--- src/rtl/core_if_fetch_pkg.sv ---
// Shared types for the instruction fetch unit.
// Holds the FSM encoding, the buffer entry layout and PC helpers.
package core_if_fetch_pkg;

    localparam int XLEN   = 32;
    localparam int INST_W = 32;

    localparam logic [XLEN-1:0] IFU_RESET_PC = 32'h8000_0000;

    typedef enum logic [1:0] {
        IFU_BOOT     = 2'd0,
        IFU_RUN      = 2'd1,
        IFU_ERR_WAIT = 2'd2
    } ifu_state_e;

    typedef struct packed {
        logic [INST_W-1:0] inst;
        logic [XLEN-1:0]   pc;
        logic              err;
    } ibuf_entry_t;

    function automatic logic [XLEN-1:0] word_align(
        input logic [XLEN-1:0] a
    );
        return {a[XLEN-1:2], 2'b00};
    endfunction

    function automatic logic [XLEN-1:0] next_word(
        input logic [XLEN-1:0] a
    );
        return a + XLEN'(4);
    endfunction

endpackage

--- src/rtl/core_if_ibuf.sv ---
// Instruction buffer: DEPTH-entry FIFO of {inst, pc, err}.
// Ports: i_clear (sync flush), i_push/i_push_data, i_pop, o_head, o_count, o_full, o_empty.
module core_if_ibuf
    import core_if_fetch_pkg::*;
#(
    parameter int DEPTH = 2
) (
    input  logic                     clk,
    input  logic                     rst_n,
    input  logic                     i_clear,
    input  logic                     i_push,
    input  ibuf_entry_t              i_push_data,
    input  logic                     i_pop,
    output ibuf_entry_t              o_head,
    output logic [$clog2(DEPTH):0]   o_count,
    output logic                     o_full,
    output logic                     o_empty
);

    localparam int AW = $clog2(DEPTH);

    ibuf_entry_t       mem_q [DEPTH];
    logic [AW-1:0]     wr_ptr_q;
    logic [AW-1:0]     wr_ptr_d;
    logic [AW-1:0]     rd_ptr_q;
    logic [AW-1:0]     rd_ptr_d;
    logic [AW:0]       count_q;
    logic [AW:0]       count_d;
    logic              do_push;
    logic              do_pop;

    always_comb begin
        do_push  = i_push && !i_clear;
        do_pop   = i_pop && !i_clear && (count_q != '0);
        wr_ptr_d = wr_ptr_q;
        rd_ptr_d = rd_ptr_q;
        count_d  = count_q;
        if (i_clear) begin
            wr_ptr_d = '0;
            rd_ptr_d = '0;
            count_d  = '0;
        end else begin
            if (do_push) begin
                wr_ptr_d = wr_ptr_q + AW'(1);
            end
            if (do_pop) begin
                rd_ptr_d = rd_ptr_q + AW'(1);
            end
            count_d = count_q + (AW+1)'(do_push) - (AW+1)'(do_pop);
        end
    end

    always_ff @(posedge clk or negedge rst_n) begin
        if (!rst_n) begin
            wr_ptr_q <= '0;
            rd_ptr_q <= '0;
            count_q  <= '0;
        end else begin
            wr_ptr_q <= wr_ptr_d;
            rd_ptr_q <= rd_ptr_d;
            count_q  <= count_d;
        end
    end

    // Storage is reset so the head reads as zero out of reset.
    always_ff @(posedge clk or negedge rst_n) begin
        if (!rst_n) begin
            for (int i = 0; i < DEPTH; i++) begin
                mem_q[i] <= '0;
            end
        end else if (do_push) begin
            mem_q[wr_ptr_q] <= i_push_data;
        end
    end

    assign o_head  = mem_q[rd_ptr_q];
    assign o_count = count_q;
    assign o_empty = (count_q == '0);
    assign o_full  = (count_q == (AW+1)'(DEPTH));

    a_no_overflow: assert property (
        @(posedge clk) disable iff (!rst_n)
        !(i_push && !i_clear && o_full && !i_pop)
    );

    a_no_underflow: assert property (
        @(posedge clk) disable iff (!rst_n)
        !(i_pop && !i_clear && o_empty)
    );

endmodule

--- src/rtl/core_if_fetch.sv ---
// Instruction fetch: in-order word requests, buffered responses, valid/ready to ID.
// Ports: ifu_req/rsp bus pair, i_flush/i_flush_pc redirect, o_inst* toward decode.
module core_if_fetch
    import core_if_fetch_pkg::*;
#(
    parameter logic [XLEN-1:0] RESET_PC        = IFU_RESET_PC,
    parameter int              IBUF_DEPTH      = 2,
    parameter int              MAX_OUTSTANDING = 2
) (
    input  logic              clk,
    input  logic              rst_n,
    output logic              o_ifu_req_valid,
    input  logic              i_ifu_req_ready,
    output logic [XLEN-1:0]   o_ifu_req_addr,
    input  logic              i_ifu_rsp_valid,
    output logic              o_ifu_rsp_ready,
    input  logic [INST_W-1:0] i_ifu_rsp_inst,
    input  logic              i_ifu_rsp_err,
    input  logic              i_flush,
    input  logic [XLEN-1:0]   i_flush_pc,
    output logic              o_inst_valid,
    input  logic              i_inst_ready,
    output logic [INST_W-1:0] o_inst,
    output logic [XLEN-1:0]   o_inst_pc,
    output logic              o_inst_err
);

    localparam int CW = $clog2(IBUF_DEPTH + MAX_OUTSTANDING + 1) + 1;
    localparam int BW = $clog2(IBUF_DEPTH) + 1;

    localparam logic [XLEN-1:0] BOOT_PC = {RESET_PC[XLEN-1:2], 2'b00};

    ifu_state_e      state_q;
    ifu_state_e      state_d;
    logic            req_valid_q;
    logic            req_valid_d;
    logic [XLEN-1:0] req_addr_q;
    logic [XLEN-1:0] req_addr_d;
    logic [XLEN-1:0] fetch_pc_q;
    logic [XLEN-1:0] fetch_pc_d;
    logic [XLEN-1:0] rsp_pc_q;
    logic [XLEN-1:0] rsp_pc_d;
    logic [CW-1:0]   outstanding_q;
    logic [CW-1:0]   outstanding_d;
    logic [CW-1:0]   kill_cnt_q;
    logic [CW-1:0]   kill_cnt_d;

    ibuf_entry_t     push_entry;
    ibuf_entry_t     head;
    logic [BW-1:0]   ibuf_count;
    logic            ibuf_full;
    logic            ibuf_empty;

    logic            req_fire;
    logic            rsp_push;
    logic            inst_pop;
    logic [CW-1:0]   credit_used;
    logic            credit_ok;
    logic            issue;

    // Credit counts every slot a response could still land in:
    // accepted requests, buffered entries and the request on the bus.
    always_comb begin
        req_fire    = req_valid_q && i_ifu_req_ready;
        rsp_push    = i_ifu_rsp_valid && (kill_cnt_q == '0) && !i_flush;
        credit_used = outstanding_q + CW'(ibuf_count) + CW'(req_valid_q);
        credit_ok   = (credit_used < CW'(IBUF_DEPTH)) &&
                      (outstanding_q < CW'(MAX_OUTSTANDING));
        issue       = (state_q == IFU_RUN) && !i_flush &&
                      (!req_valid_q || req_fire) && credit_ok;
    end

    always_comb begin
        state_d       = state_q;
        req_valid_d   = req_valid_q;
        req_addr_d    = req_addr_q;
        fetch_pc_d    = fetch_pc_q;
        rsp_pc_d      = rsp_pc_q;
        outstanding_d = outstanding_q + CW'(req_fire) - CW'(i_ifu_rsp_valid);
        kill_cnt_d    = kill_cnt_q;

        unique case (state_q)
            IFU_BOOT: begin
                state_d = IFU_RUN;
            end
            IFU_RUN: begin
                if (rsp_push && i_ifu_rsp_err) begin
                    state_d = IFU_ERR_WAIT;
                end
            end
            IFU_ERR_WAIT: begin
                state_d = IFU_ERR_WAIT;
            end
            default: begin
                state_d = IFU_RUN;
            end
        endcase

        if (req_fire) begin
            req_valid_d = 1'b0;
        end
        if (issue) begin
            req_valid_d = 1'b1;
            req_addr_d  = fetch_pc_q;
            fetch_pc_d  = next_word(fetch_pc_q);
        end

        if (rsp_push) begin
            rsp_pc_d = next_word(rsp_pc_q);
        end

        if (i_flush) begin
            // Everything accepted or still waiting on the bus is stale;
            // a response returning this cycle is already dropped.
            state_d    = IFU_RUN;
            fetch_pc_d = word_align(i_flush_pc);
            rsp_pc_d   = word_align(i_flush_pc);
            kill_cnt_d = outstanding_q + CW'(req_valid_q)
                         - CW'(i_ifu_rsp_valid);
        end else if (i_ifu_rsp_valid && (kill_cnt_q != '0)) begin
            kill_cnt_d = kill_cnt_q - CW'(1);
        end
    end

    always_ff @(posedge clk or negedge rst_n) begin
        if (!rst_n) begin
            state_q       <= IFU_BOOT;
            req_valid_q   <= 1'b0;
            req_addr_q    <= BOOT_PC;
            fetch_pc_q    <= BOOT_PC;
            rsp_pc_q      <= BOOT_PC;
            outstanding_q <= '0;
            kill_cnt_q    <= '0;
        end else begin
            state_q       <= state_d;
            req_valid_q   <= req_valid_d;
            req_addr_q    <= req_addr_d;
            fetch_pc_q    <= fetch_pc_d;
            rsp_pc_q      <= rsp_pc_d;
            outstanding_q <= outstanding_d;
            kill_cnt_q    <= kill_cnt_d;
        end
    end

    always_comb begin
        push_entry.inst = i_ifu_rsp_inst;
        push_entry.pc   = rsp_pc_q;
        push_entry.err  = i_ifu_rsp_err;
    end

    core_if_ibuf #(
        .DEPTH (IBUF_DEPTH)
    ) u_ibuf (
        .clk         (clk),
        .rst_n       (rst_n),
        .i_clear     (i_flush),
        .i_push      (rsp_push),
        .i_push_data (push_entry),
        .i_pop       (inst_pop),
        .o_head      (head),
        .o_count     (ibuf_count),
        .o_full      (ibuf_full),
        .o_empty     (ibuf_empty)
    );

    assign o_ifu_req_valid = req_valid_q;
    assign o_ifu_req_addr  = req_addr_q;
    assign o_ifu_rsp_ready = 1'b1;

    assign o_inst_valid = !ibuf_empty && !i_flush;
    assign inst_pop     = o_inst_valid && i_inst_ready;
    assign o_inst       = head.inst;
    assign o_inst_pc    = head.pc;
    assign o_inst_err   = head.err;

    a_credit_no_overflow: assert property (
        @(posedge clk) disable iff (!rst_n)
        !(rsp_push && ibuf_full && !inst_pop)
    );

    a_req_stable: assert property (
        @(posedge clk) disable iff (!rst_n)
        (req_valid_q && !i_ifu_req_ready) |=>
        (req_valid_q && $stable(req_addr_q))
    );

endmodule

--- config.mk ---
export PLATFORM = asap7
export DESIGN_NAME = core_if_fetch
export DESIGN_NICKNAME = d
export VERILOG_FILES = /design/src/rtl/core_if_fetch_pkg.sv /design/src/rtl/core_if_ibuf.sv /design/src/rtl/core_if_fetch.sv
export SDC_FILE = /design/constraint.sdc
export NUM_CORES = 1
export LEC_CHECK = 0
export ABC_CLOCK_PERIOD_IN_PS = 410
export CORE_ASPECT_RATIO = 0.6
export CORE_UTILIZATION = 49
export CORNER = BC
export CTS_CLUSTER_SIZE = 28
export DETAILED_ROUTE_END_ITERATION = 10
export DONT_BUFFER_PORTS = 1
export GPL_TIMING_DRIVEN = 1
export PLACE_DENSITY = 0.72
export SKIP_LAST_GASP = 1
export SLEW_MARGIN = 20
export SYNTH_ARGS = -nofsm -noshare
export SYNTH_HDL_FRONTEND = slang
export SYNTH_SLANG_ARGS = --single-unit
--- constraint.sdc ---
# times in ps, capacitances in fF
create_clock -name clk -period 410 [get_ports clk]
set_clock_uncertainty 5 [all_clocks]
set_input_delay 20.5 -clock clk [delete_from_list [all_inputs] [get_ports clk]]
set_output_delay 20.5 -clock clk [all_outputs]
set_load 1 [all_outputs]
# Yosys cells after proc, flatten, opt, wreduce, memory -nomap -nowiden

Cells that the tools add are included.

Input bits: 71
Logic and storage cells: 90
Register bits after elaboration: 241
Output and inout port bits: 100

Multiplexer cells: 22
Add/subtract/negate cells: 13
Reduce and logical (&&, ||, !) cells: 29
Bitwise gates (word level): 2
Magnitude comparators: 5
Eq/ne operators: 3

Operator list:

| cell                    | count |
|---|---|
| $mux W65                | 4 |
| $bwmux W130             | 1 |
| $mux W32                | 4 |
| $demux W65 S1           | 1 |
| $add A32 B3 Y32 const B | 2 |
| $logic_and A1 B1 Y1     | 15 |
| $reduce_bool A2 Y1      | 7 |
| $add A4 B1 Y4           | 3 |
| $lt A4 B2 Y1 const B    | 2 |
| $mux W4                 | 2 |
| $sub A4 B1 Y4           | 2 |
| $mux W1                 | 6 |
| $mux W2                 | 3 |
| $add A4 B2 Y4           | 1 |
| $ge A2 B2 Y1 const B    | 2 |
| $logic_not A4 Y1        | 1 |
| $not A1 Y2              | 2 |
| $pmux W2 S2             | 1 |
| $reduce_bool A4 Y1      | 1 |
| $sub A4 B1 Y4 const B   | 1 |
| $logic_not A1 Y1        | 3 |
| $ne A3 B2 Y1 const B    | 1 |
| $add A1 B1 Y1 const B   | 2 |
| $add A2 B1 Y2           | 1 |
| 6 further kinds         | 6 |

# Logic depth before layout (Yosys ltp)

Gate-level depths: netlist of the first run.

Depth after elaboration: 8
Depth in mapped cells: 10
Mapped depth without buffers: 9

# Modules after synthesis

A second synthesis of the first run with hierarchy kept.

Cell total of the unflattened synthesis: 1304
Area, all modules: 185.982 sq um

By module, submodules not included:

| module        | area each (sq um) | seq. area each (sq um) | instances | cells each |
|---|---|---|---|---|
| core_if_ibuf  | 98.473            | 50.797                 | 1         | 675 |
| core_if_fetch | 87.509            | 38.287                 | 1         | 629 |

# Worst setup path after synthesis of the first run

Ideal clock, no wire load.

Path type: reg-to-reg
Start: register fetch_pc_q[3]
End: register fetch_pc_q[18]
Path buffers: 2
Cell stages (with the launch flop): 8
Period minus slack after synthesis: 243.5 ps
Data arrival time: 223.8 ps
Library setup time: 14.8 ps
Path slack: 166.5 ps
Data required time: 390.2 ps
Cell sequence: DFFASRHQNx1 > OR5x1 > OR5x1 > BUFx6f > BUFx12f > OR4x1 > OAI21x1 > OA211x2

Word-level cells in the longest chain between the ends: 3

RTL lines:

| item                   | RTL line                | RTL |
|---|---|---|
| from (decl)            | core_if_fetch.sv:39     | `logic [XLEN-1:0] fetch_pc_q;` |
| from (signal assigned) | core_if_fetch.sv:138    | `fetch_pc_q <= fetch_pc_d;` |
| $add A32 B3 Y32        | core_if_fetch_pkg.sv:31 | `return a + XLEN'(4);` |
| $mux W32               | core_if_fetch.sv:102    | `if (issue) begin` |
| $mux W32               | core_if_fetch.sv:112    | `if (i_flush) begin` |

No other way between the ends. The select of a mux whose other input is x is not followed.
A chain may end at the register's enable or synchronous reset.

# Worst setup path in the final report of the first run

Start: register fetch_pc_q[3]
End: register fetch_pc_q[30]

The elaborated chain is that of the path after synthesis.

==> results of run 1 <==
[where the power goes]
group	total, mW	internal, mW	switching, mW	leakage [nW]
logic	1.23	0.694	0.538	81.8
clock network	0.594	0.285	0.308	4.40
registers	1.37	1.14	0.229	26.4
[how the worst min path moves through the flow]
stage / start / cells after the start / slack (ps) / endpoint
2_1_floorplan: rst_n / 0 / -10 / fetch_pc_q[31]
3_3_place_gp: rst_n / 0 / 11 / u_ibuf.mem_q[102]
3_5_place_dp: rst_n / 0 / 11 / u_ibuf.mem_q[102]
4_1_cts: i_flush_pc[25] / 2 / -35 / rsp_pc_q[25]
5_1_grt: i_flush_pc[24] / 5 / 0.03 / rsp_pc_q[24]
6_report: i_ifu_rsp_inst[8] / 5 / 0.7 / u_ibuf.mem_q[106]
[metal layers]
metal	track usage [%]	routed length, µm	share of wire [%]
M2	24.9	1420	36
M3	21.2	1920	49
M4	2.39	409	10
M5	2.20	167	4.3
M6	0	0	0
M7	0	0	0
[cells by family after synthesis]
kind of cell	synth area share, %
other cells	0.0487
buf+inv	7.04
xor+xnor	3.59
fa+ha+maj	0.300
compound gates	20.0
simple gates	20.3
flops	48.7
[flip-flops by register name, summed over array words and instances, names as in the netlist]
name and flops:
o_ifu_req_addr 30, u_ibuf.wr_ptr_q 1, o_ifu_req_valid 1, outstanding_q 4, fetch_pc_q 30, u_ibuf.mem_q 126
u_ibuf.o_count 2, u_ibuf.rd_ptr_q 1, rsp_pc_q 30, state_q 2, kill_cnt_q 4
[final cells by class]
cell class | instances | area, µm²
Clock buffer | 15 | 4.04
Clock inverter | 6 | 0.539
Fill cell | 1808 | 141
Inverter | 136 | 5.95
Multi-Input combinational cell | 787 | 79.4
Sequential cell | 231 | 87.6
Tap cell | 108 | 3.15
Tie cell | 236 | 10.3
Timing Repair Buffer | 363 | 27.8
[per-stage QoR]
stage	utilization (%)	area (µm²)	worst slack [ps]	cells	hold WS, ps
6_report	60.8	219	99.2	1882	0.721
5_1_grt	60.8	219	95.2	1882	0.0340
4_1_cts	59.7	215	107	1838	-35.3
3_5_place_dp	52.2	188	128	1510	11.0
3_3_place_gp	52.2	188	128	1510	11.1
2_1_floorplan	-	190	166	1475	-10.3
[worst max-delay path: stages, from the launching register on]
cell	delay, ps
DFFASRHQNx1	56
OR5x1	49
OR5x1	76
NOR2x1	31
AND5x1	34
AO221x1	17
BUFx2	15
[placed cells by master, fill, tap and decap left out, types with 3 or more instances in the layout]
cell / netlist / final
XNOR2x2: 19 / 19
XOR2x2: 19 / 19
AND2x2: 90 / 90
BUFx16f: 0 / 13
AND3x1: 8 / 6
NOR3x1: 3 / 3
OAI21x1: 26 / 26
INVx3: 0 / 4
AND5x1: 5 / 5
INVx1: 136 / 136
OR2x2: 17 / 17
OR4x1: 26 / 26
NOR2x1: 54 / 54
OR5x1: 13 / 13
TIEHIx1: 1 / 232
AND4x1: 9 / 9
OR3x1: 32 / 32
TIELOx1: 1 / 4
DFFASRHQNx1: 231 / 231
AO32x1: 4 / 4
BUFx2: 68 / 348
OA211x2: 7 / 7
AO221x1: 12 / 12
BUFx8: 0 / 4
AO22x1: 3 / 3
BUFx3: 14 / 6
AOI21x1: 30 / 30
OA21x2: 147 / 147
BUFx6f: 1 / 6
AO21x1: 105 / 105
NAND2x1: 141 / 141
==> out/qor.yml, run 1 <==
status: "completed"
viasPerCell: 7.09
cts_tree: "built"
crit_required_ps: 452
crit_path_start_kind: "register"
syn_inst: 1241
cts_buffer_depth: 3
synthArstFlopShare_pct: 100
syn_area_um2: 180
min_period_ps: 311
r2r-start: "fetch_pc_q[3]"
min_period_over_period_pct: 75.8
yosysMostFrequentCell: "DFFASRHQNx1"
drc: 0
dp_hpwl_um: 2460
grt_max_degree: 232
r2r_slack_ps: 99
synth_common_cells: "DFFASRHQNx1 (231), OA21x2 (147), NAND2x1 (141), INVx1 (136), AO21x1 (105)"
wl_per_cell_um: 2.08
p_total_mw: 3.19
root_buffer: "BUFx8"
clk_pin_slew_ps: 16
gp_congestion: 0.554
cts_max_level: 1
grt_pass1_vias: 12200
synth_top_area_share_pct: 48.7
num_rows: 54
crit_fanout: 17
leakage_nw: 113
hold_buffers: 307
grt_first_pass_wirelength_um: 6110
arrival_ps: 352
slew_viol_final: 0
die_w_um: 26.7
port_buffers: 0
die_h_um: 16.8
grt_util_all_layers_pct: 10.4
clkSinkCount: 231
hp-class: "input pin to register"
wl_um: 3920
fp.dieArea_um2: 450
antenna_left: 0
synth-warning-count: 1
initial_core_util_pct: 49.9
core_um2: 360
finalHoldViolations: 0
power_density_nw_per_um2: 14600
grt_overflow: 0
crit_start: "fetch_pc_q[3]"
ys_seq_area_share_pct: 48.7
setup-tns-final_ps: 0
endpoint: "fetch_pc_q[30]"
drtIter0Drc: 310
maxSlewHeadroom_pct: 35.1
worst_setup_path_end_kind: "register"
maxCapViolCount: 0
ys_ff_latch: 231
syn2layout_area_growth_pct: 21.8
cts_made_buffers: 13
rsz0062_at_grt: "no"
clk_latency_ps: 65
ys_types: 43
reg2reg_to: "fetch_pc_q[30]"
nets: 1841
worstRegToRegCells: 6
tightest_slew_ps: 208
synth_area_per_cell_um2: 0.145
via_count: 13300
yosys.area.top_type: "DFFASRHQNx1"
fmax_ghz: 3.22
vdd_drop_max_mv: 4.31
drive_gt1_share_pct: 39.1
crit_type: "register to register"
dr.pass1.iters: 4
pin_count: 171
post-cts-setup-buffers: 0
setup_viol: 0
diodes: 0
synth_flop_cell: "DFFASRHQNx1"
ys_top_cells_by_area: "DFFASRHQNx1 (49%), OA21x2 (8.4%), NAND2x1 (6.9%)"
Note: power is estimated with default switching activity, not from simulation.
==> run 2: changes to the inputs <==
--- a/config.mk
+++ b/config.mk
@@ -5,7 +5,7 @@
 export SDC_FILE = /design/constraint.sdc
 export NUM_CORES = 1
 export LEC_CHECK = 0
-export ABC_CLOCK_PERIOD_IN_PS = 410
+export ABC_CLOCK_PERIOD_IN_PS = 281
 export CORE_ASPECT_RATIO = 0.6
 export CORE_UTILIZATION = 49
 export CORNER = BC
@@ -13,7 +13,7 @@
 export DETAILED_ROUTE_END_ITERATION = 10
 export DONT_BUFFER_PORTS = 1
 export GPL_TIMING_DRIVEN = 1
-export PLACE_DENSITY = 0.72
+export PLACE_DENSITY = 0.75
 export SKIP_LAST_GASP = 1
 export SLEW_MARGIN = 20
 export SYNTH_ARGS = -nofsm -noshare
==> constraint.sdc (replaced) <==
# times in ps, capacitances in fF
create_clock -name clk -period 281 [get_ports clk]
set_clock_uncertainty 5 [all_clocks]
set_input_delay 14.05 -clock clk [delete_from_list [all_inputs] [get_ports clk]]
set_output_delay 14.05 -clock clk [all_outputs]
set_load 1 [all_outputs]
==> out/qor.yml, run 2 (same netlist as run 1, synthesis figures left out) <==
status: "completed"
viasPerCell: 7.02
worst_setup_path_end_kind: "register"
die_h_um: 16.8
dr_wl_m3_um: 1950
r2r-start: "fetch_pc_q[4]"
fp.dieArea_um2: 450
pin_count: 171
antenna_left: 0
cts_made_buffers: 13
clk_pin_slew_ps: 15
dp_hpwl_um: 2530
m2_length_um: 1380
vdd_drop_max_mv: 6.37
gp_congestion: 0.560
hp-class: "input pin to register"
rsz0062_at_grt: "no"
hold_depth: 4
cts_buffer_depth: 3
crit_fanout: 17
maxCapViolCount: 0
tightest_slew_ps: 252
worstRegToRegCells: 7
hold_start: "i_flush"
multiInputGateArea_um2: 79.4
diodes: 0
final_common_cell: "BUFx2"
via_count: 13600
final_cell_mix: "BUFx2 (383), TIEHIx1 (232), DFFASRHQNx1 (231)"
fin_cells: 1940
hold_path_end: "fetch_pc_q[4]"
grt_max_degree: 220
dpl-instance-area_um2: 190
grt_first_pass_wirelength_um: 6110
routed-wl-m4_um: 488
wl_um: 4000
maxSlewHeadroom_pct: 21.3
drive_gt1_share_pct: 41.0
grt_pass1_vias: 12200
power_density_nw_per_um2: 21100
min_period_over_period_pct: 99.1
min_period_ps: 279
arrival_ps: 320
register_area_um2: 87.6
setup-tns-final_ps: 0
core_um2: 360
leakage_nw: 117
finalHoldViolations: 0
num_rows: 54
grt_util_all_layers_pct: 10.3
wl_per_cell_um: 2.06
setup_viol: 0
port_buffers: 0
initial_core_util_pct: 49.9
cts_max_level: 1
grt_overflow: 0
root_buffer: "BUFx8"
critPathBufInv: 2
whs_ps: 1.81
path_cells: "OR5x1 -> OR5x1 -> BUFx3 -> NOR2x1 -> AND5x1 -> AO221x2 -> BUFx2"
critPathTopFamily: "simple AND/OR/NAND/NOR gates"
slew_viol_final: 0
slowest_delay_ps: 52
die_w_um: 26.7
clkSinkCount: 231
p_total_mw: 4.73
syn2layout_area_growth_pct: 24.5
nFillCells: 1686
drtIter0Drc: 371
reg2reg_to: "fetch_pc_q[23]"
r2r_slack_ps: 2
drc: 0
crit_path_start_kind: "register"
dr.pass1.iters: 4
crit_slowest_cell: "DFFASRHQNx1"
clk_latency_ps: 64
path_common_cell: "OR5x1"
crit_type: "register to register"
regMostFlops: "u_ibuf.mem_q"
cts_tree: "built"
fmax_ghz: 3.59
crit_required_ps: 322
nets: 1899
final_area_um2: 224
place_inst: 1532
largest_reg_flops: 126
==> run 2: changes by cell type in the layout (fill, tap and decap cells not counted), moves of 2 or more <==
cell and change:
INVx3 -2, BUFx8 +2, BUFx3 +21, BUFx2 +35
==> run 2: worst min-delay path: stages <==
cell and delay, ps:
NOR2x1 7, NAND3x1 9, OA31x2 29, AO21x1 20
==> run 2: power by group <==
part           internal, mW  total [mW]  switching (mW)
registers              1.66        1.98           0.323
clock network         0.462       0.902           0.441
logic                  1.04        1.84           0.805
==> run 2: final cells by class <==
cell class / instances / area share (%)
Inverter: 136 / 2.66
Multi-Input combinational cell: 787 / 35.5
Timing Repair Buffer: 421 / 14.5
Clock buffer: 17 / 2.03
Clock inverter: 4 / 0.150
Tie cell: 236 / 4.61
Sequential cell: 231 / 39.1
Tap cell: 108 / 1.41
==> run 2: routing by layer <==
| metal | track usage (%) | vias up | share of wire, % |
|---|---|---|---|
| M7 | 0 | - | 0 |
| M6 | 0 | 0 | 0 |
| M5 | 2.49 | 0 | 4.6 |
| M4 | 2.75 | 176 | 12 |
| M3 | 20.7 | 1010 | 49 |
| M2 | 24.9 | 7437 | 34 |
| M1 | - | 5002 | - |
==> run 2: metrics by stage <==
step / util (%) / setup slack [ps]
after global placement: 52.7 / 31.8
after detailed placement: 52.7 / 27.0
final: 62.2 / 2.43
after floorplan: - / 37.5
after CTS: 60.4 / 10.9
after global routing: 62.2 / 1.27
==> run 2: worst max-delay path by stage <==
stage	slack, ps	to	start	cells after the start
final	2	fetch_pc_q[23]	fetch_pc_q[4]	7
after global routing	1	fetch_pc_q[23]	o_ifu_req_valid	7
after CTS	11	fetch_pc_q[30]	fetch_pc_q[4]	7
after detailed placement	27	outstanding_q[3]	o_ifu_req_valid	9
after global placement	32	outstanding_q[3]	o_ifu_req_valid	9
after floorplan	37	fetch_pc_q[18]	fetch_pc_q[3]	7
==> run 2: what timing repair did <==
action | CTS | global route
hold buffers | 311 | 73
endpoints found under the hold margin | 371 | 112
setup buffers | 0 | 0
==> run 3: changes to the inputs <==
--- a/config.mk
+++ b/config.mk
@@ -6,14 +6,16 @@
 export NUM_CORES = 1
 export LEC_CHECK = 0
 export ABC_CLOCK_PERIOD_IN_PS = 281
+export CELL_PAD_IN_SITES_DETAIL_PLACEMENT = 2
+export CELL_PAD_IN_SITES_GLOBAL_PLACEMENT = 2
 export CORE_ASPECT_RATIO = 0.6
-export CORE_UTILIZATION = 49
+export CORE_UTILIZATION = 39
 export CORNER = BC
 export CTS_CLUSTER_SIZE = 28
 export DETAILED_ROUTE_END_ITERATION = 10
 export DONT_BUFFER_PORTS = 1
 export GPL_TIMING_DRIVEN = 1
-export PLACE_DENSITY = 0.75
+export PLACE_DENSITY = 0.84
 export SKIP_LAST_GASP = 1
 export SLEW_MARGIN = 20
 export SYNTH_ARGS = -nofsm -noshare
==> out/qor.yml, run 3 (same netlist as run 1, synthesis figures left out) <==
min_period_over_period_pct: 101
num_rows: 61
path_cells: "OR5x1 -> OR5x1 -> BUFx3 -> NOR2x1 -> AND4x1 -> AO221x1 -> BUFx2"
largest_reg_flops: 126
endpoint: "fetch_pc_q[29]"
crit_fanout: 17
cts_max_level: 1
diodes: 0
clk_pin_slew_ps: 17
fmax_ghz: 3.53
r2r_slack_ps: -2
clkSinkCount: 231
crit_slowest_cell: "DFFASRHQNx1"
register_area_um2: 87.6
cts_buffer_depth: 3
place_inst: 1580
die_h_um: 18.6
setup-tns-final_ps: -2.36
critPathBufInv: 2
tightest_slew_ps: 247
worstRegToRegCells: 7
nFillCells: 3002
maxCapViolCount: 0
antenna_left: 0
drive_gt1_share_pct: 41.7
reg2reg_to: "fetch_pc_q[29]"
gp_congestion: 0.585
maxSlewHeadroom_pct: 22.7
viasPerCell: 7.11
initial_core_util_pct: 39.5
violations: "setup timing"
dr.pass1.iters: 5
wl_um: 5360
wl_per_cell_um: 2.67
syn2layout_area_growth_pct: 26.7
final_common_cell: "BUFx2"
regMostFlops: "u_ibuf.mem_q"
port_buffers: 0
fp.dieArea_um2: 553
finalHoldViolations: 0
nets: 1920
clk_latency_ps: 66
slew_viol_final: 0
timing.final.ws_setup_ps: -2.36
crit_required_ps: 325
worst_setup_path_end_kind: "register"
vdd_drop_max_mv: 7.26
core_um2: 455
status: "finished with violations"
grt_overflow: 0
dp_hpwl_um: 2890
crit_path_start_kind: "register"
die_w_um: 29.7
final_area_um2: 228
final_cell_mix: "BUFx2 (402), TIEHIx1 (232), DFFASRHQNx1 (231)"
grt_max_degree: 220
power_density_nw_per_um2: 21700
path_common_cell: "OR5x1"
hp-class: "input pin to register"
setup_viol: 1
arrival_ps: 327
p_total_mw: 4.93
dpl-instance-area_um2: 192
multiInputGateArea_um2: 79.4
drc: 0
pin_count: 171
grt_util_all_layers_pct: 10.5
critPathTopFamily: "simple AND/OR/NAND/NOR gates"
cts_made_buffers: 14
cts_tree: "built"
grt_first_pass_wirelength_um: 7490
via_count: 14300
root_buffer: "BUFx8"
fin_cells: 2008
r2r-start: "fetch_pc_q[4]"
slowest_delay_ps: 53
drtIter0Drc: 368
crit_type: "register to register"
grt_pass1_vias: 13600
worst-path-stages: 7
fin_util_pct: 50.0
leakage_nw: 120
crit_start: "fetch_pc_q[4]"
min_period_ps: 283
-- run 3: changes by cell type in the layout (fill, tap and decap cells not counted), sizes merged --
cell	delta
BUF	+24
CKINVDC	+1
INV	-2
-- run 3: report_power, final --
part | total (mW) | switching (mW) | internal [mW]
clock network | 1.02 | 0.470 | 0.546
registers | 2.00 | 0.339 | 1.66
logic | 1.92 | 0.867 | 1.05
total | 4.93 | 1.68 | 3.25
-- run 3: layout make-up --
type                       instances  area share (%)
sequential                       231            38.5
multi-input combinational        787            34.9
timing repair buffer             441            15.0
tie                              236            4.53
inverter                         136            2.61
clock buffer                      21            2.39
tap                              153            1.96
clock inverter                     3           0.211
-- run 3: worst min-delay path, delay by kind of cell --
kind                   cells  cell delay, ps
AND/OR/NAND/NOR            1              10
AO/OA/AOI/OAI              1               5
buffers and inverters      4              53
-- run 3: metal layers --
metal	global-route usage (%)	routed length (µm)	share of wire [%]
M2	23.7	1920	36
M3	23.0	2850	53
M4	1.94	372	6.9
M5	2.58	210	3.9
M6	0	0	0
M7	0	0	0
-- run 3: repair_timing --
action	4_1_cts	5_1_grt
hold buffers	323	79
setup buffers	0	0
endpoints found under the hold margin	371	130
-- run 3: how the worst min path moves through the flow --
stage | start | end | slack, ps | cells after the start
after floorplan | rst_n | fetch_pc_q[31] | -17 | 0
after global placement | i_ifu_req_ready | o_ifu_req_valid | 5 | 1
after detailed placement | rst_n | u_ibuf.mem_q[105] | 5 | 0
after CTS | i_flush_pc[22] | rsp_pc_q[22] | -42 | 2
after global routing | i_flush_pc[23] | fetch_pc_q[23] | 0.1 | 5
final | i_flush | fetch_pc_q[13] | 2 | 6
-- run 3: stage by stage --
step                      hold slack (ps)  worst slack [ps]
after floorplan                     -16.7              37.5
after global placement               5.44              30.1
after detailed placement             5.13              25.6
after CTS                           -42.5              12.5
after global routing                0.129             -2.67
final                                2.08             -2.36
